The PDK used here is IHP SG13G2 with a modified .lib file: the timing, capacitance and power values were changed, while the .lef, .gds and wire RC files are unchanged. All results below are for the modified .lib, and differ from what the original PDK gives.

==> src/rtl/fetch.sv <==
// Instruction-fetch stage: owns the PC, keeps at most one instruction-memory
// read in flight, and presents each fetched word (or an exception) to decode.
// A misaligned PC or an access fault stops fetching until the next flush.
module fetch #(
  parameter int                ADDR_W      = 32,
  parameter int                INSTR_W     = 32,
  parameter int                EX_W        = 4,
  parameter logic [ADDR_W-1:0] RESET_PC    = 32'h0000_0000,
  parameter logic [EX_W-1:0]   EX_MISALIGN = 4'd0,
  parameter logic [EX_W-1:0]   EX_FAULT    = 4'd1
) (
  input  logic               clk,
  input  logic               reset,
  input  logic               stall,
  input  logic               flush,
  input  logic [ADDR_W-1:0]  flush_pc,
  output logic               imem_req_valid,
  output logic [ADDR_W-1:0]  imem_req_addr,
  input  logic               imem_req_ready,
  input  logic               imem_rsp_valid,
  input  logic [INSTR_W-1:0] imem_rsp_data,
  input  logic               imem_rsp_error,
  output logic [ADDR_W-1:0]  PC_out,
  output logic [INSTR_W-1:0] instr_out,
  output logic [EX_W-1:0]    exception_out,
  output logic               exception_out_valid,
  output logic               pipeline_out_valid
);

  // Word presented in place of the missing instruction when the PC is misaligned.
  localparam logic [INSTR_W-1:0] NOP_INSTR = 32'h0000_0013;

  typedef enum logic [2:0] {
    S_REQ   = 3'd0,
    S_WAIT  = 3'd1,
    S_HOLD  = 3'd2,
    S_DRAIN = 3'd3,
    S_HALT  = 3'd4
  } state_t;

  state_t             state;
  logic [ADDR_W-1:0]  pc;
  logic [INSTR_W-1:0] hold_data;
  logic               hold_error;

  logic               misaligned;
  logic               deliver;
  logic [INSTR_W-1:0] pres_data;
  logic               pres_error;

  assign misaligned = (pc[1:0] != 2'b00);

  // The request is a pure function of state so that address and valid stay
  // stable while memory withholds ready; it is suppressed in reset/flush cycles.
  assign imem_req_valid = (state == S_REQ) && !misaligned && !flush && !reset;
  assign imem_req_addr  = pc;

  // Select the word to present: the parked copy in HOLD, else the live response.
  always_comb begin
    pres_data  = imem_rsp_data;
    pres_error = imem_rsp_error;
    deliver    = 1'b0;
    if (state == S_HOLD) begin
      pres_data  = hold_data;
      pres_error = hold_error;
      deliver    = !stall;
    end else if (state == S_WAIT) begin
      deliver    = !stall && imem_rsp_valid;
    end else begin
      deliver    = 1'b0;
    end
  end

  // Fetch sequencer and decode-facing output registers (reset > flush > stall).
  always_ff @(posedge clk) begin
    if (reset) begin
      state               <= S_REQ;
      pc                  <= RESET_PC;
      hold_data           <= '0;
      hold_error          <= 1'b0;
      PC_out              <= '0;
      instr_out           <= '0;
      exception_out       <= '0;
      exception_out_valid <= 1'b0;
      pipeline_out_valid  <= 1'b0;
    end else if (flush) begin
      pc                  <= flush_pc;
      pipeline_out_valid  <= 1'b0;
      exception_out_valid <= 1'b0;
      // A read still owed by memory must be swallowed before fetching again.
      if ((state == S_WAIT || state == S_DRAIN) && !imem_rsp_valid) begin
        state <= S_DRAIN;
      end else begin
        state <= S_REQ;
      end
    end else begin
      // Decode samples every non-stall cycle, so valid is a one-cycle pulse.
      if (!stall) begin
        pipeline_out_valid <= 1'b0;
      end
      case (state)
        S_REQ: begin
          if (misaligned) begin
            if (!stall) begin
              PC_out              <= pc;
              instr_out           <= NOP_INSTR;
              exception_out       <= EX_MISALIGN;
              exception_out_valid <= 1'b1;
              pipeline_out_valid  <= 1'b1;
              state               <= S_HALT;
            end
          end else if (imem_req_ready) begin
            state <= S_WAIT;
          end
        end
        S_WAIT, S_HOLD: begin
          if (deliver) begin
            PC_out              <= pc;
            instr_out           <= pres_data;
            exception_out_valid <= pres_error;
            if (pres_error) begin
              exception_out <= EX_FAULT;
            end
            pipeline_out_valid  <= 1'b1;
            pc                  <= pc + ADDR_W'(4);
            state               <= pres_error ? S_HALT : S_REQ;
          end else if (state == S_WAIT && imem_rsp_valid) begin
            hold_data  <= imem_rsp_data;
            hold_error <= imem_rsp_error;
            state      <= S_HOLD;
          end
        end
        S_DRAIN: begin
          if (imem_rsp_valid) begin
            state <= S_REQ;
          end
        end
        S_HALT: begin
          state <= S_HALT;
        end
        default: begin
          state <= S_REQ;
        end
      endcase
    end
  end

endmodule

==> config.mk <==
export PLATFORM = ihp-sg13g2
export DESIGN_NAME = fetch
export DESIGN_NICKNAME = d
export VERILOG_FILES = /design/src/rtl/fetch.sv
export SDC_FILE = /design/constraint.sdc
export NUM_CORES = 1
export LEC_CHECK = 0
export BUFFER_PORTS_ARGS = -buffer_cell sg13g2_buf_2
export CAP_MARGIN = 20
export CELL_PAD_IN_SITES_DETAIL_PLACEMENT = 1
export CELL_PAD_IN_SITES_GLOBAL_PLACEMENT = 1
export CORE_ASPECT_RATIO = 1.2
export CORE_UTILIZATION = 44
export DETAILED_ROUTE_END_ITERATION = 10
export GPL_ROUTABILITY_DRIVEN = 1
export GPL_TIMING_DRIVEN = 0
export LIB_FILES = /design/modified/sg13g2_stdcell_typ_1p20V_25C.lib
export PLACE_DENSITY_LB_ADDON = 0.1
export SLEW_MARGIN = 30
export SYNTH_ARGS = -nofsm -noshare
export SYNTH_HDL_FRONTEND = slang
export SYNTH_SLANG_ARGS = --single-unit
==> constraint.sdc <==
create_clock -name clk -period 1.78 [get_ports clk]
set_clock_uncertainty 0.15 [all_clocks]
set_input_delay 0.178 -clock clk [delete_from_list [all_inputs] [get_ports clk]]
set_output_delay 0.178 -clock clk [all_outputs]
set_load 0.005 [all_outputs]
==> ihp-sg13g2_excerpts/config.mk <==
# From ihp-sg13g2/config.mk (excerpt)
# The design's config.mk overrides what is set with ?=.
export DONT_USE_CELLS += \
sg13g2_lgcp_1 \
sg13g2_sighold \
sg13g2_slgcp_1 \
sg13g2_dfrbp_2
export CORE_MARGIN ?= 17.5
export PLACE_DENSITY ?= 0.65
export MIN_ROUTING_LAYER    ?= Metal2
export MAX_ROUTING_LAYER    ?= Metal5
==> ihp-sg13g2_excerpts/tech.lef <==
# From ihp-sg13g2/lef/sg13g2_tech.lef (excerpt)
LAYER Metal1
  TYPE ROUTING ;
  DIRECTION HORIZONTAL ;
  PITCH 0.42 ;
  WIDTH 0.16 ;
END Metal1
LAYER Metal2
  TYPE ROUTING ;
  DIRECTION VERTICAL ;
  PITCH 0.48 ;
  WIDTH 0.20 ;
END Metal2
LAYER Metal3
  TYPE ROUTING ;
  DIRECTION HORIZONTAL ;
  PITCH 0.42 ;
  WIDTH 0.20 ;
END Metal3
LAYER Metal4
  TYPE ROUTING ;
  DIRECTION VERTICAL ;
  PITCH 0.48 ;
  WIDTH 0.20 ;
END Metal4
LAYER Metal5
  TYPE ROUTING ;
  DIRECTION HORIZONTAL ;
  PITCH 0.42 ;
  WIDTH 0.20 ;
END Metal5
# From ihp-sg13g2/lef/sg13g2_stdcell.lef (excerpt)
SITE CoreSite
  CLASS CORE ;
  SIZE 0.48 BY 3.78 ;
END CoreSite
==> ihp-sg13g2_excerpts/setRC.tcl <==
# From ihp-sg13g2/setRC.tcl (excerpt)
# Resistance in kohm and capacitance in pF, per um of wire. Final timing uses extracted values instead.
set_layer_rc -layer Metal2 -resistance 2.53519E-03 -capacitance 1.69121E-04
set_layer_rc -layer Metal3 -resistance 1.54329E-03 -capacitance 1.82832E-04
set_layer_rc -layer Metal4 -resistance 6.31424E-04 -capacitance 1.66454E-04
set_layer_rc -layer Metal5 -resistance 6.84051E-04 -capacitance 8.57431E-05
set_wire_rc -signal -resistance 2.07259E-03 -capacitance 1.73072E-04
set_wire_rc -clock -resistance 2.48603E-03 -capacitance 1.44812E-04
==> ihp-sg13g2_excerpts/modified/cells.lib <==
/* modified .lib: these are not the original PDK's values */
/* An excerpt, not the whole library; the values are the modified ones that the flow read. It holds,
   for a selection of cell families, the type with the most total area after synthesis of run 1. It
   also covers part of the worst setup path after synthesis of run 1. Delay tables are given for
   some arcs of that path, cut to the rows and columns near its slews and loads. Of an arc's
   conditions, only those that set its delay on the path are kept. The other tables are samples, cut
   to their first index points. Other cells, attributes and tables are omitted. */
/* /design/modified/sg13g2_stdcell_typ_1p20V_25C.lib (modified) */
library (sg13g2_stdcell_typ_1p20V_25C) {
  delay_model : table_lookup;
  capacitive_load_unit (1,pf);
  leakage_power_unit : "1pW";
  time_unit : "1ns";
  voltage_unit : "1V";
  nom_voltage : 1.2;
  power_lut_template (POWER_7x7ds1) {
    variable_1 : input_transition_time;
    variable_2 : total_output_net_capacitance;
  }
  lu_table_template (TIMING_DELAY_7x7ds1) {
    variable_1 : input_net_transition;
    variable_2 : total_output_net_capacitance;
  }
  power_lut_template (passive_POWER_7x1ds1) {
    variable_1 : input_transition_time;
  }
  cell (sg13g2_a21o_1) {
    area : 12.7008;
    pin (X) {
      direction : "output";
      function : "((A1*A2)+B1)";
      timing () {
        related_pin : "A1";
        timing_sense : positive_unate;
        timing_type : combinational;
        when : "!B1";
        cell_fall (TIMING_DELAY_7x7ds1) {
          index_1 ("0.0966, 0.174");
          index_2 ("0.001, 0.0234");
          values ( \
            "0.0829015, 0.126636", \
            "0.096562, 0.141495" \
          );
        }
      }
    }
    pin (A1) {
      direction : "input";
      capacitance : 0.00358721;
      rise_capacitance : 0.00357717;
      fall_capacitance : 0.00359725;
    }
    pin (A2) {
      direction : "input";
      capacitance : 0.00370569;
      rise_capacitance : 0.00376383;
      fall_capacitance : 0.00364753;
    }
    pin (B1) {
      direction : "input";
      capacitance : 0.00347375;
      rise_capacitance : 0.00355867;
      fall_capacitance : 0.00338885;
    }
  }
  cell (sg13g2_a21oi_1) {
    area : 9.072;
    cell_leakage_power : 129.359;
    pin (Y) {
      direction : "output";
      function : "!((A1*A2)+B1)";
      internal_power () {
        related_pin : "B1";
        rise_power (POWER_7x7ds1) {
          index_1 ("0.0186, 0.0966");
          index_2 ("0.001, 0.0234, 0.039");
          values ( \
            "0.00277802, 0.0033323, 0.00328117", \
            "0.00270439, 0.00302401, 0.00308351" \
          );
        }
      }
    }
    pin (A1) {
      direction : "input";
      capacitance : 0.00397837;
      rise_capacitance : 0.00394141;
      fall_capacitance : 0.00401533;
    }
    pin (A2) {
      direction : "input";
      capacitance : 0.00402533;
      rise_capacitance : 0.00408648;
      fall_capacitance : 0.00396417;
    }
    pin (B1) {
      direction : "input";
      capacitance : 0.00379934;
      rise_capacitance : 0.00389242;
      fall_capacitance : 0.00370628;
    }
  }
  cell (sg13g2_and4_1) {
    area : 14.5152;
    cell_leakage_power : 100.26;
    pin (X) {
      direction : "output";
      function : "(A*B*C*D)";
      timing () {
        related_pin : "A";
        timing_sense : positive_unate;
        timing_type : combinational;
        cell_rise (TIMING_DELAY_7x7ds1) {
          index_1 ("0.0186, 0.0966, 0.174");
          index_2 ("0.001, 0.0234");
          values ( \
            "0.0728211, 0.125856", \
            "0.0920704, 0.145544", \
            "0.107792, 0.161853" \
          );
        }
      }
    }
    pin (A) {
      direction : "input";
      capacitance : 0.00239347;
      rise_capacitance : 0.00237996;
      fall_capacitance : 0.00240697;
    }
    pin (B) {
      direction : "input";
      capacitance : 0.00252075;
      rise_capacitance : 0.00255556;
      fall_capacitance : 0.00248592;
    }
    pin (C) {
      direction : "input";
      capacitance : 0.0025161;
      rise_capacitance : 0.00256032;
      fall_capacitance : 0.00247188;
    }
    pin (D) {
      direction : "input";
      capacitance : 0.00252414;
      rise_capacitance : 0.00257789;
      fall_capacitance : 0.00247038;
    }
  }
  cell (sg13g2_buf_16) {
    area : 45.36;
    pin (X) {
      direction : "output";
      function : "A";
      timing () {
        related_pin : "A";
        timing_sense : positive_unate;
        timing_type : combinational;
        cell_fall (TIMING_DELAY_7x7ds1) {
          index_1 ("0.0186, 0.0966");
          index_2 ("0.001, 0.3744, 0.624");
          values ( \
            "0.0460797, 0.0945788, 0.120678", \
            "0.0731146, 0.122558, 0.148593" \
          );
        }
      }
    }
    pin (A) {
      direction : "input";
      capacitance : 0.0202894;
      rise_capacitance : 0.0206296;
      fall_capacitance : 0.0199492;
    }
  }
  cell (sg13g2_buf_8) {
    area : 23.5872;
    cell_leakage_power : 609.567;
    pin (X) {
      direction : "output";
      function : "A";
    }
    pin (A) {
      direction : "input";
      capacitance : 0.0101933;
      rise_capacitance : 0.0103635;
      fall_capacitance : 0.010023;
    }
  }
  cell (sg13g2_dfrbpq_1) {
    area : 48.9888;
    cell_leakage_power : 342.046;
    pin (Q) {
      direction : "output";
      function : "IQ";
      timing () {
        related_pin : "CLK";
        timing_sense : non_unate;
        timing_type : rising_edge;
        cell_fall (TIMING_DELAY_7x7ds1) {
          index_1 ("0.0186, 0.0966, 0.174");
          index_2 ("0.0234, 0.039, 0.0648");
          values ( \
            "0.225847, 0.263229, 0.324928", \
            "0.266601, 0.304131, 0.365797", \
            "0.293876, 0.331365, 0.393011" \
          );
        }
      }
    }
    pin (CLK) {
      direction : "input";
      capacitance : 0.00246502;
      rise_capacitance : 0.00264272;
      fall_capacitance : 0.00225769;
      internal_power () {
        rise_power (passive_POWER_7x1ds1) {
          index_1 ("0.0186, 0.0966");
          values ( \
            "0.0127038, 0.0122596" \
          );
        }
      }
    }
    pin (D) {
      direction : "input";
      capacitance : 0.00126346;
      rise_capacitance : 0.00125448;
      fall_capacitance : 0.00127245;
    }
    pin (RESET_B) {
      direction : "input";
      capacitance : 0.00452713;
      rise_capacitance : 0.00453597;
      fall_capacitance : 0.00451976;
    }
    ff (IQ,IQN) {
      clear : "RESET_B'";
      clocked_on : "CLK";
      next_state : "D";
    }
  }
  cell (sg13g2_inv_1) {
    area : 5.4432;
    cell_leakage_power : 55.4428;
    pin (Y) {
      direction : "output";
      function : "!(A)";
      timing () {
        related_pin : "A";
        timing_sense : negative_unate;
        timing_type : combinational;
        cell_rise (TIMING_DELAY_7x7ds1) {
          index_1 ("0.0186, 0.0966, 0.174");
          index_2 ("0.001, 0.0234");
          values ( \
            "0.0180969, 0.0747093", \
            "0.0350534, 0.112094", \
            "0.0435242, 0.141706" \
          );
        }
      }
    }
    pin (A) {
      direction : "input";
      capacitance : 0.00381371;
      rise_capacitance : 0.00388254;
      fall_capacitance : 0.00374489;
    }
  }
  cell (sg13g2_mux2_1) {
    area : 18.144;
    cell_leakage_power : 243.876;
    pin (X) {
      direction : "output";
      function : "(!S*A0)+(S*A1)";
      timing () {
        related_pin : "S";
        timing_sense : negative_unate;
        timing_type : combinational;
        when : "(A0 * !A1)";
        cell_fall (TIMING_DELAY_7x7ds1) {
          index_1 ("0.0966, 0.174");
          index_2 ("0.001, 0.0234");
          values ( \
            "0.146193, 0.202297", \
            "0.164276, 0.22028" \
          );
        }
      }
    }
    pin (A0) {
      direction : "input";
      capacitance : 0.00247469;
      rise_capacitance : 0.00251248;
      fall_capacitance : 0.00243689;
    }
    pin (A1) {
      direction : "input";
      capacitance : 0.0025673;
      rise_capacitance : 0.00260494;
      fall_capacitance : 0.00252966;
    }
    pin (S) {
      direction : "input";
      capacitance : 0.00449478;
      rise_capacitance : 0.00453597;
      fall_capacitance : 0.00445359;
    }
  }
  cell (sg13g2_nand2_1) {
    area : 7.2576;
    cell_leakage_power : 92.62;
    pin (Y) {
      direction : "output";
      function : "!(A*B)";
      internal_power () {
        related_pin : "B";
        rise_power (POWER_7x7ds1) {
          index_1 ("0.0186, 0.0966, 0.174");
          index_2 ("0.001, 0.0234, 0.039");
          values ( \
            "0.00341431, 0.00367255, 0.00362935", \
            "0.00314729, 0.00343428, 0.00344337", \
            "0.00335092, 0.00332634, 0.00339129" \
          );
        }
      }
    }
    pin (A) {
      direction : "input";
      capacitance : 0.00383829;
      rise_capacitance : 0.00389376;
      fall_capacitance : 0.00378281;
    }
    pin (B) {
      direction : "input";
      capacitance : 0.0039609;
      rise_capacitance : 0.00411772;
      fall_capacitance : 0.00380407;
    }
  }
  cell (sg13g2_nand3b_1) {
    area : 12.7008;
    pin (Y) {
      direction : "output";
      function : "!(!A_N*B*C)";
      timing () {
        related_pin : "A_N";
        timing_sense : positive_unate;
        timing_type : combinational;
        cell_fall (TIMING_DELAY_7x7ds1) {
          index_1 ("0.0186, 0.0966");
          index_2 ("0.001, 0.0234");
          values ( \
            "0.0837629, 0.235463", \
            "0.11848, 0.270201" \
          );
        }
      }
    }
    pin (A_N) {
      direction : "input";
      capacitance : 0.002956;
      rise_capacitance : 0.00299585;
      fall_capacitance : 0.00291614;
    }
    pin (B) {
      direction : "input";
      capacitance : 0.00395421;
      rise_capacitance : 0.00409479;
      fall_capacitance : 0.00381362;
    }
    pin (C) {
      direction : "input";
      capacitance : 0.00397649;
      rise_capacitance : 0.00413783;
      fall_capacitance : 0.00381514;
    }
  }
  cell (sg13g2_nor3_1) {
    area : 9.072;
    pin (Y) {
      direction : "output";
      function : "!(A+B+C)";
      timing () {
        related_pin : "B";
        timing_sense : negative_unate;
        timing_type : combinational;
        cell_rise (TIMING_DELAY_7x7ds1) {
          index_1 ("0.0186, 0.0966");
          index_2 ("0.001, 0.0234");
          values ( \
            "0.0748952, 0.283673", \
            "0.101307, 0.313839" \
          );
        }
      }
    }
    pin (A) {
      direction : "input";
      capacitance : 0.00397449;
      rise_capacitance : 0.00392057;
      fall_capacitance : 0.0040284;
    }
    pin (B) {
      direction : "input";
      capacitance : 0.00398938;
      rise_capacitance : 0.0039767;
      fall_capacitance : 0.00400208;
    }
    pin (C) {
      direction : "input";
      capacitance : 0.00382636;
      rise_capacitance : 0.00392856;
      fall_capacitance : 0.00372417;
    }
  }
  cell (sg13g2_nor4_2) {
    area : 21.7728;
    cell_leakage_power : 205.521;
    pin (Y) {
      direction : "output";
      function : "!(A+B+C+D)";
    }
    pin (A) {
      direction : "input";
      capacitance : 0.00760172;
      rise_capacitance : 0.0075139;
      fall_capacitance : 0.00768953;
    }
    pin (B) {
      direction : "input";
      capacitance : 0.00754665;
      rise_capacitance : 0.00752375;
      fall_capacitance : 0.00756954;
    }
    pin (C) {
      direction : "input";
      capacitance : 0.00748712;
      rise_capacitance : 0.0075242;
      fall_capacitance : 0.00745004;
    }
    pin (D) {
      direction : "input";
      capacitance : 0.00730484;
      rise_capacitance : 0.00754866;
      fall_capacitance : 0.00706102;
    }
  }
  cell (sg13g2_o21ai_1) {
    area : 9.072;
    cell_leakage_power : 127.906;
    pin (Y) {
      direction : "output";
      function : "!((A1+A2)*B1)";
      timing () {
        related_pin : "A1";
        timing_sense : negative_unate;
        timing_type : combinational;
        cell_rise (TIMING_DELAY_7x7ds1) {
          index_1 ("0.0186, 0.0966, 0.174");
          index_2 ("0.001, 0.0234");
          values ( \
            "0.0748625, 0.250462", \
            "0.10679, 0.286756", \
            "0.12755, 0.317817" \
          );
        }
      }
    }
    pin (A1) {
      direction : "input";
      capacitance : 0.0030344;
      rise_capacitance : 0.00311776;
      fall_capacitance : 0.00295103;
    }
    pin (A2) {
      direction : "input";
      capacitance : 0.00300654;
      rise_capacitance : 0.00317479;
      fall_capacitance : 0.00283829;
    }
    pin (B1) {
      direction : "input";
      capacitance : 0.00288867;
      rise_capacitance : 0.00296966;
      fall_capacitance : 0.00280768;
    }
  }
  cell (sg13g2_or3_1) {
    area : 12.7008;
    cell_leakage_power : 108.511;
    pin (X) {
      direction : "output";
      function : "(A+B+C)";
      timing () {
        related_pin : "A";
        timing_sense : positive_unate;
        timing_type : combinational;
        cell_rise (TIMING_DELAY_7x7ds1) {
          index_1 ("0.0186, 0.0966, 0.174");
          index_2 ("0.001, 0.0234, 0.039");
          values ( \
            "0.040025, 0.0819621, 0.109062", \
            "0.065374, 0.107556, 0.134631", \
            "0.0826082, 0.125467, 0.152519" \
          );
        }
      }
    }
    pin (A) {
      direction : "input";
      capacitance : 0.002698;
      rise_capacitance : 0.002709;
      fall_capacitance : 0.00268701;
    }
    pin (B) {
      direction : "input";
      capacitance : 0.00262874;
      rise_capacitance : 0.00266696;
      fall_capacitance : 0.00259052;
    }
    pin (C) {
      direction : "input";
      capacitance : 0.0024992;
      rise_capacitance : 0.00259937;
      fall_capacitance : 0.00239905;
    }
  }
  cell (sg13g2_tiehi) {
    area : 7.2576;
    cell_leakage_power : 31.9364;
    pin (L_HI) {
      direction : "output";
      function : "1";
    }
  }
  cell (sg13g2_xnor2_1) {
    area : 14.5152;
    cell_leakage_power : 218.139;
    pin (Y) {
      direction : "output";
      function : "!(A^B)";
      timing () {
        related_pin : "A";
        timing_sense : non_unate;
        timing_type : combinational;
        cell_rise (TIMING_DELAY_7x7ds1) {
          index_1 ("0.0186, 0.0966, 0.174");
          index_2 ("0.001, 0.0234, 0.039");
          values ( \
            "0.041341, 0.141675, 0.210024", \
            "0.0622727, 0.166123, 0.234748", \
            "0.0752759, 0.187239, 0.256457" \
          );
        }
      }
    }
    pin (A) {
      direction : "input";
      capacitance : 0.00494718;
      rise_capacitance : 0.00497638;
      fall_capacitance : 0.00491797;
    }
    pin (B) {
      direction : "input";
      capacitance : 0.00447771;
      rise_capacitance : 0.00449646;
      fall_capacitance : 0.00445897;
    }
  }
}
# results with the modified .lib
# == The excerpt's cells in the synthesized netlist of run 1 ==
# synth_cells_by_type
lib_cell,n,total_area_um2
dfrbpq_1,135,6613.5
nand2_1,149,1081.4
a21oi_1,103,934.4
mux2_1,32,580.6
xnor2_1,22,319.3
nor4_2,14,304.8
o21ai_1,32,290.3
buf_8,11,259.5
nor3_1,11,99.8
buf_16,2,90.7
inv_1,11,59.9
and4_1,4,58.1
a21o_1,3,38.1
nand3b_1,3,38.1
or3_1,2,25.4
tiehi,1,7.3
types not in the excerpt (24),188,1811.5
total,723,12612.6

# == Slew, load and delay along the worst setup path after synthesis of run 1 ==
# OpenSTA, ideal clock, no wires.
# synth_launch
path_type,reg2reg
launch_clk_at_ns,0.0000
# synth_arcs
lib_cell,pins,edge_in_out,input_transition_ns,output_load_pF,arc_delay_ns,out_arrival_ns
dfrbpq_1,CLK->Q,rise->fall,0.0000,0.0266,0.2239,0.2239
buf_16,A->X,fall->fall,0.0954,0.0376,0.0776,0.3014
nand3b_1,A_N->Y,fall->fall,0.0186,0.0113,0.1538,0.4553
a21o_1,A1->X,fall->fall,0.1363,0.0100,0.1078,0.5630
buf_8,A->X,fall->fall,0.0329,0.0533,0.0645,0.6275
nor4_2,A->Y,fall->rise,0.0261,0.0045,0.1416,0.7692
mux2_1,S->X,rise->fall,0.1141,0.0040,0.1578,0.9270
nor3_1,B->Y,fall->rise,0.0324,0.0012,0.0820,1.0089
# synth_path_end
arrival_ns,1.0089
required_time_ns,1.4900
setup_slack_ns,0.4810

# results with the modified .lib
==> flow_summary.ini, run 1 <==
[run_status]
status = finished with violations
failed_checks = max-fanout violations

[detailed_routing]
wl_metal2_mm = 20.8
routed_wl_mm = 36.0
drc = 0
dr.pass1.iters = 4
metal3_length_mm = 13.8
vias_per_cell = 5.55
drt-wirelength-per-cell_um = 29.7
ant_nets = 0
vias = 6720
wl_metal4_mm = 1.49
dr.max_layer_used = Metal5
dr.first_iter.drc_count = 309

[sta]
rsz0062_at_grt = false
post-route-period-util_pct = 94.6
hold_viol_final = 0
finalSetupViolCount = 0
drv_fanout = 1
slew_viol_final = 0
fmax_ghz = 0.594
worst_slew_pin_slew_ns = 0.227
maxSlewHeadroom_pct = 90.9
min_period_ns = 1.68

[global_routing]
grt_pass1_wl_mm = 54.3
grt_antenna_before_repair = 0
grt_max_degree = 17
gr-total-overflow = 0
grt_pass1_vias = 7227
grt.total_usage_pct = 11.6

[clock_tree]
cts_tree = done
numCtsBuffers = 49
cts.path.max_buffers = 3
clock_latency_ns = 0.28
clock-sinks = 135
h-tree-depth = 5
clkTransAtPathRegs_ns = 0.02
cts_root_buffer = buf_8

[floorplan]
rows = 48
die_w_um = 190
boundaryPins = 174
die_area_mm2 = 0.0418
fp.dieH_um = 220
coreArea_mm2 = 0.0280
taps = 0
start_util_pct = 45.1

[power]
pwr-share-seq_pct = 42.9
p_int_w = 0.00987
ir_drop_uv = 20100
p_comb_share_pct = 8.2
p_leak_nw = 421
p_switching_w = 0.00166
power.density_mw_per_mm2 = 632
total_power_w = 0.0115
p_clk_share_pct = 48.9
sw_frac_of_total_pct = 14.4

[yosys]
synthDistinctLibCells = 40
synth_ff_type = dfrbpq_1
synth_top_area_share_pct = 52.4
synth_cells = 723
synthSimpleGateAreaFrac_pct = 19.6
yosysWarnings = 1
synth_xor_area_share_pct = 3.11
synth_comb_area_leader = simple AND/OR/NAND/NOR gates
ys_seq_area_share_pct = 52.4
ys_ff_latch = 135
yosys-top-cells-area = dfrbpq_1, nand2_1, a21oi_1
synth_mux_area_share_pct = 4.76
avgSynthCellArea_um2 = 17.4
synth-compound-area-share_pct = 12.9
yosysTopAreaCell = dfrbpq_1
syn_area_mm2 = 0.0126

[layout]
final-seq-area_mm2 = 0.00661
n_fill_cell = 1791
multiInputGateArea_mm2 = 0.00511
nets = 1277
n_antenna_cell = 0
synthToLayoutAreaGrowth_pct = 44.6
layout_common_cells = buf_2, nand2_1, dfrbpq_1, tiehi, a21oi_1
final_common_cell = buf_2
finish.utilization_pct = 65.3
drive_gt1_share_pct = 23.0

[hold_path]
hp-class = in -> reg

[place]
hpwl_mm = 26.5
place.gp.congestion = 0.537
io_buffers = 168

[critical_path]
required_ns = 1.77
critPathKind = reg -> reg
crit_path_max_fanout = 8
crit_arrival_ns = 1.67
end_kind = register
start_kind = register

[flow_run]
cap_violations = 0
## area by class of cell
class / count / share of cell area, %
plain buffers: 65 / 4.55
clock buffers: 56 / 8.52
inverters: 11 / 0.328
multi-input cells: 510 / 28.0
flip-flops and latches: 135 / 36.3
tie cells: 138 / 5.49
repair buffers: 296 / 16.8
## critical path, stage by stage, from the launching register on
cell      delay [ns]
dfrbpq_1        0.27
buf_16          0.08
buf_1           0.12
nand2b_2        0.14
a21o_1          0.12
buf_8           0.07
buf_16          0.05
buf_1           0.16
nor4_2          0.22
xnor2_1         0.10
a21oi_1         0.05
## metrics by stage
| stage | cell area (µm²) | cells | setup WS (ns) | TNS [ns] | hold slack, ns |
|---|---|---|---|---|---|
| 5_1_grt | 18200 | 1211 | 0.00972 | 0 | 0.0528 |
| 2_1_floorplan | 13600 | 859 | 0.481 | 0 | 0.127 |
| 3_3_place_gp | 15100 | 1027 | 0.342 | 0 | 0.131 |
| 4_1_cts | 18200 | 1205 | 0.0787 | 0 | 0.0338 |
| 6_report | 18200 | 1211 | 0.0969 | 0 | 0.0446 |
| 3_5_place_dp | 15500 | 1081 | -0.00399 | -0.00399 | 0.140 |
## synth_stat cells (4+ instances only)
master    count
buf_1        25
nor4_1        5
xor2_1        5
nor3_1       11
nor2b_1      10
mux2_1       32
nand3_1      12
a22oi_1      30
and4_1        4
inv_1        11
buf_4         7
dfrbpq_1    135
nand2b_1      6
nand4_1       8
a21oi_1     103
and2_1        6
buf_8        11
nand2_1     149
buf_2        17
nor4_2       14
nor2_1       39
xnor2_1      22
o21ai_1      32
and3_1        4
## routing by layer
metal | track usage, % | vias to the layer above
Metal1 | - | 3434
Metal4 | 0.473 | 2
Metal5 | 0 | -
Metal3 | 15.6 | 115
Metal2 | 32.2 | 3169
## worst paths after layout
kind	startpoint	end	slack [ns]	depth (start not counted)
max	state[1]	imem_req_addr[24]	0.1	10
min	reset	instr_out[25]	0.04	3
max reg2reg	state[1]	imem_req_addr[24]	0.1	10
min reg2reg	exception_out[0]	exception_out[0]	0.14	2
## sequential cells by signal, summed over array words and instances, names as in the netlist
name                 count
PC_out                  32
hold_data               32
imem_req_addr           32
instr_out               32
state                    3
exception_out            1
exception_out_valid      1
hold_error               1
pipeline_out_valid       1
## power by group through the flow
| stage | logic (W) | registers [W] | clock network, W |
|---|---|---|---|
| after floorplan | 0.000456 | 0.00495 | 0 |
| after global placement | 0.000719 | 0.00497 | 0 |
| after detailed placement | 0.000771 | 0.00497 | 0 |
| after CTS | 0.000927 | 0.00494 | 0.00567 |
| after global routing | 0.00101 | 0.00495 | 0.00582 |
| final | 0.000949 | 0.00495 | 0.00564 |
## kinds of logic (layout without fill, tap and decap cells)
logic type      Yosys count  count (layout)
other cells               2             138
simple gates            279             279
xor+xnor                 27              27
flops                   135             135
mux                      33              33
buf+inv                  76             428
compound gates          171             171
## repair_timing
item | 4_1_cts | 5_1_grt
pin swaps | 0 | 1
gates resized for setup | 1 | 3
hold buffers | 68 | 0
endpoints found under the setup margin | 2 | 13
setup buffers | 0 | 6
hold endpoints to repair | 78 | 0
Note: power is estimated with default switching activity, not from simulation.
==> inputs of run 2 (changes only) <==
--- a/config.mk
+++ b/config.mk
@@ -13,7 +13,6 @@
 export CORE_UTILIZATION = 44
 export DETAILED_ROUTE_END_ITERATION = 10
 export GPL_ROUTABILITY_DRIVEN = 1
-export GPL_TIMING_DRIVEN = 0
 export LIB_FILES = /design/modified/sg13g2_stdcell_typ_1p20V_25C.lib
 export PLACE_DENSITY_LB_ADDON = 0.1
 export SLEW_MARGIN = 30
# results with the modified .lib
==> run 2 against run 1 <==
Effect of this change: sequential power hardly changed; wire length shrank 11%; largest cell class unchanged; highest routed layer unchanged; the run still ends with max-fanout violations unresolved; non-clock buffer count decreased by 15; worst setup slack worse by 0.0010 ns; critical endpoint is now imem_req_addr[8]; via count is 5.0% lower; global-route usage decreased by 1.3 points; sequential share of layout area is 0.85 points higher; utilization shrank 1.5 points; total power down 1.0%.
==> flow_summary.ini, run 2 (same netlist as run 1, synthesis figures left out) <==
[sta]
maxSlewHeadroom_pct = 88.3
worst_slew_pin_slew_ns = 0.293
slew_viol_final = 0
finalSetupViolCount = 0
fmax_ghz = 0.594
drv_fanout = 1
post-route-period-util_pct = 94.6
rsz0062_at_grt = false
min_period_ns = 1.68
hold_viol_final = 0
setup_tns_ns = 0

[floorplan]
die_w_um = 190
boundaryPins = 174
taps = 0
rows = 48
fp.dieH_um = 220
die_area_mm2 = 0.0418
coreArea_mm2 = 0.0280
start_util_pct = 45.1

[global_routing]
gr-total-overflow = 0
grt_pass1_wl_mm = 49.0
grt.total_usage_pct = 10.3
grt_antenna_before_repair = 0
grt_max_degree = 17
grt_pass1_vias = 6805

[critical_path]
r2r_start = state[0]
max_stage_delay_ns = 0.29
path_cells = nand3b_1, a21o_1, buf_1, o21ai_1, a21o_1, a21oi_1, dlygate4sd3_1
end_kind = register
startpoint = state[0]
reg2reg_slack_ns = 0.1
crit_arrival_ns = 1.68
critPathBufInv = 2
critPathKind = reg -> reg
crit_top_cell = a21o_1
reg2regPathDepth = 7
required_ns = 1.78
cp_num_cells = 7
crit_path_max_fanout = 8
start_kind = register
cpMaxStageDelayCell = dfrbpq_1
rr_endpoint = imem_req_addr[8]
cpLargestDelayFamily = buffers and inverters

[clock_tree]
clock_latency_ns = 0.28
cts_setup_buffers = 0
clock-sinks = 135
cts_root_buffer = buf_8
cts_tree = done
clkTransAtPathRegs_ns = 0.02
numCtsBuffers = 49
h-tree-depth = 5
cts.path.max_buffers = 3

[detailed_routing]
vias_per_cell = 5.34
dr.first_iter.drc_count = 302
drt-wirelength-per-cell_um = 26.8
ant_nets = 0
routed_wl_mm = 32.1
vias = 6386
dr.pass1.iters = 6
drc = 0

[hold_path]
whs_path_depth = 3
min_from = flush
hp-class = in -> reg
holdPathEnd = imem_req_addr[23]

[layout]
final_common_cell = buf_2
synthToLayoutAreaGrowth_pct = 41.3
n_antenna_cell = 0
nets = 1262
drive_gt1_share_pct = 20.5
finish.utilization_pct = 63.8
layout_common_cells = buf_2, nand2_1, dfrbpq_1, tiehi, buf_1

[place]
place.gp.congestion = 0.529
hpwl_mm = 23.5
io_buffers = 170

[run_status]
failed_checks = max-fanout violations
status = finished with violations

[power]
p_leak_nw = 428
ir_drop_uv = 11500
power.density_mw_per_mm2 = 640

[flow_run]
cap_violations = 0
## run 2: area by class of cell
cell class	instances	area, µm²
tie	138	1000
sequential	135	6610
clock buffer	56	1550
multi-input combinational	510	5100
fill	1815	10100
timing repair buffer	346	3500
inverter	11	59.9
## run 2: per-stage QoR
stage          instances  total power [W]  setup slack, ns  hold WS, ns  area [µm²]
2_1_floorplan        859          0.00541            0.481        0.127       13600
3_3_place_gp        1066          0.00564            0.306        0.131       15100
3_5_place_dp        1066          0.00565            0.243        0.141       15100
4_1_cts             1196           0.0114            0.117       0.0638       17800
5_1_grt             1196           0.0117        0.0000893       0.0737       17800
6_report            1196           0.0114           0.0959       0.0843       17800
## run 2: tightest hold or removal path, cell delays in order
cell and delay, ns:
buf_2 0.10, buf_1 0.13, a221oi_1 0.06
## run 2: what timing repair did
item	in CTS	in global routing
endpoints found under the setup margin	0	1
hold endpoints to repair	78	0
hold buffers	74	0
resized for setup	0	1
## run 2: worst max-delay path by stage
stage	end
after floorplan	imem_req_addr[26]
after global placement	instr_out[25]
after detailed placement	imem_req_addr[18]
after CTS	imem_req_addr[8]
after global routing	imem_req_addr[8]
final	imem_req_addr[8]
## run 2: per-layer routing
| metal | GRT usage (%) | wire length [µm] |
|---|---|---|
| Metal5 | 0 | 3 |
| Metal2 | 29.0 | 19200 |
| Metal4 | 0 | 440 |
| Metal3 | 13.9 | 12400 |
## run 2: where the power goes
| group | internal [W] | switching, W | total, W |
|---|---|---|---|
| Sequential | 0.00487 | 0.0000656 | 0.00494 |
| Combinational | 0.000505 | 0.000349 | 0.000854 |
| Clock | 0.00443 | 0.00119 | 0.00562 |
| Total | 0.00981 | 0.00160 | 0.0114 |
==> inputs of run 3 (changes only) <==
--- a/config.mk
+++ b/config.mk
@@ -15,6 +15,7 @@
 export GPL_ROUTABILITY_DRIVEN = 1
 export LIB_FILES = /design/modified/sg13g2_stdcell_typ_1p20V_25C.lib
 export PLACE_DENSITY_LB_ADDON = 0.1
+export SETUP_SLACK_MARGIN = 0.2
 export SLEW_MARGIN = 30
 export SYNTH_ARGS = -nofsm -noshare
 export SYNTH_HDL_FRONTEND = slang
==> constraint.sdc (replaced) <==
create_clock -name clk -period 1.9 [get_ports clk]
set_clock_uncertainty 0.15 [all_clocks]
set_input_delay 0.19 -clock clk [delete_from_list [all_inputs] [get_ports clk]]
set_output_delay 0.19 -clock clk [all_outputs]
set_load 0.005 [all_outputs]
# results with the modified .lib
==> run 3 against run 2 <==
Effect of this change: the run still ends with max-fanout violations unresolved; sequential share of layout area increased by 0.40 points; total power decreased by 6.7%; utilization decreased by 0.69 points; first-iteration DRC count increased by 7.6%; final cell count decreased by 1.8%; combinational power decreased by 9.4%; sequential power decreased by 6.3%; final area decreased by 1.1%; fmax increased by 5.5%; critical path depth increased by 1; wire length decreased by 2.2%; critical path type unchanged; critical endpoint is now PC_out[2]; largest power group unchanged.
==> flow_summary.ini, run 3 (same netlist as run 1, synthesis figures left out) <==
[floorplan]
die_w_um = 190
coreArea_mm2 = 0.0280
fp.dieH_um = 220
taps = 0
start_util_pct = 45.1
boundaryPins = 174
die_area_mm2 = 0.0418
rows = 48

[global_routing]
grt_antenna_before_repair = 0
gr-total-overflow = 0
grt_pass1_vias = 6792
grt_pass1_wl_mm = 48.6
grt_max_degree = 17
grt.total_usage_pct = 10.1

[clock_tree]
cts_resized = 0
numCtsBuffers = 49
h-tree-depth = 5
cts_root_buffer = buf_8
cts_tree = done
clkTransAtPathRegs_ns = 0.02
clock_latency_ns = 0.27
clock-sinks = 135
cts.path.max_buffers = 3

[sta]
maxSlewHeadroom_pct = 88.9
post-route-period-util_pct = 84.0
setup_tns_ns = 0
min_period_ns = 1.60
finalSetupViolCount = 0
worst_slew_pin_slew_ns = 0.278
hold_viol_final = 0
rsz0062_at_grt = false
slew_viol_final = 0
drv_fanout = 1
fmax_ghz = 0.626

[power]
p_leak_nw = 433
power.density_mw_per_mm2 = 604
ir_drop_uv = 13900

[layout]
n_antenna_cell = 0
layout_common_cells = buf_2, nand2_1, dfrbpq_1, tiehi, a21oi_1
final_common_cell = buf_2
final-seq-area_mm2 = 0.00661
final_cell_area_mm2 = 0.0176
synthToLayoutAreaGrowth_pct = 39.8
n_fill_cell = 1816
multiInputGateArea_mm2 = 0.00509
nets = 1240
drive_gt1_share_pct = 21.1

[critical_path]
critPathKind = reg -> reg
crit_top_cell = buf_2
start_kind = register
max_stage_delay_ns = 0.26
cpMaxStageDelayCell = dfrbpq_1
crit_path_max_fanout = 8
path_cells = buf_2, nor4_1, a21oi_1, nand2b_1, buf_2, buf_2, nand2_1, a21oi_1
end_kind = register
required_ns = 1.89
crit_arrival_ns = 1.58

[place]
io_buffers = 170
hpwl_mm = 23.1
placed_area_mm2 = 0.0149
place.gp.congestion = 0.537

[flow_run]
cap_violations = 0

[detailed_routing]
wl_metal2_mm = 18.4
drc = 0
wl_metal4_um = 387
dr.first_iter.drc_count = 325
dr.pass1.iters = 4
ant_nets = 0
routed_wl_mm = 31.4
metal3_length_mm = 12.6
vias_per_cell = 5.38
drt-wirelength-per-cell_um = 26.7
vias = 6315

[run_status]
failed_checks = max-fanout violations
status = finished with violations

[hold_path]
hp-class = in -> reg
run 3: cell types whose count changed in the layout (fill, tap and decap cells not counted):
cell           before  now
buf_1             105   83
buf_2             174  178
dlygate4sd3_1      74   70
nor2b_1             9   10
nor2b_2             1    0
run 3: final cells by class:
class,instances,share of cell area [%]
sequential,135,37.5
inverter,11,0.340
clock buffer,56,8.82
multi-input combinational,510,28.9
timing repair buffer,324,18.8
tie,138,5.68
run 3: worst paths after layout:
path	start	end	slack [ns]	cells after the start
worst min register to register	exception_out[0]	exception_out[0]	0.14	2
worst max register to register	state[0]	PC_out[2]	0.30	8
worst min-delay path	flush	imem_req_addr[8]	0.01	3
worst max-delay path	state[0]	PC_out[2]	0.30	8
run 3: metal layers:
| layer | track usage (%) | share of wire, % | up-vias |
|---|---|---|---|
| Metal5 | 0 | 0 | - |
| Metal4 | 0.0323 | 1.2 | 0 |
| Metal3 | 14.3 | 40 | 71 |
| Metal2 | 27.8 | 59 | 2883 |
| Metal1 | - | - | 3361 |
run 3: power breakdown:
part	switching, W	internal (W)	total (W)
logic	0.000315	0.000459	0.000774
clock network	0.00109	0.00415	0.00524
registers	0.0000677	0.00457	0.00463
run 3: timing repair:
item,4_1_cts,5_1_grt
setup buffers,0,0
endpoints found under the hold margin,69,0
hold buffers,70,0
run 3: through the flow:
stage,hold WS (ns),setup WS [ns],total power (W),std cells,utilization (%)
final,0.0149,0.303,0.0106,1174,63.1
after global routing,0.0140,0.204,0.0109,1174,63.1
after CTS,0.000100,0.280,0.0107,1174,63.1
after detailed placement,0.137,0.337,0.00528,1048,53.4
after global placement,0.135,0.346,0.00528,1048,53.4
after floorplan,0.127,0.601,0.00507,859,-
run 3: worst max-delay path: cells and delay by family, from the launching register on:
family                 cells  cell delay (ns)
AOI/OAI and AO/OA          2             0.16
and+or+nand+nor            3             0.52
DFF                        1             0.26
buffers and inverters      3             0.37
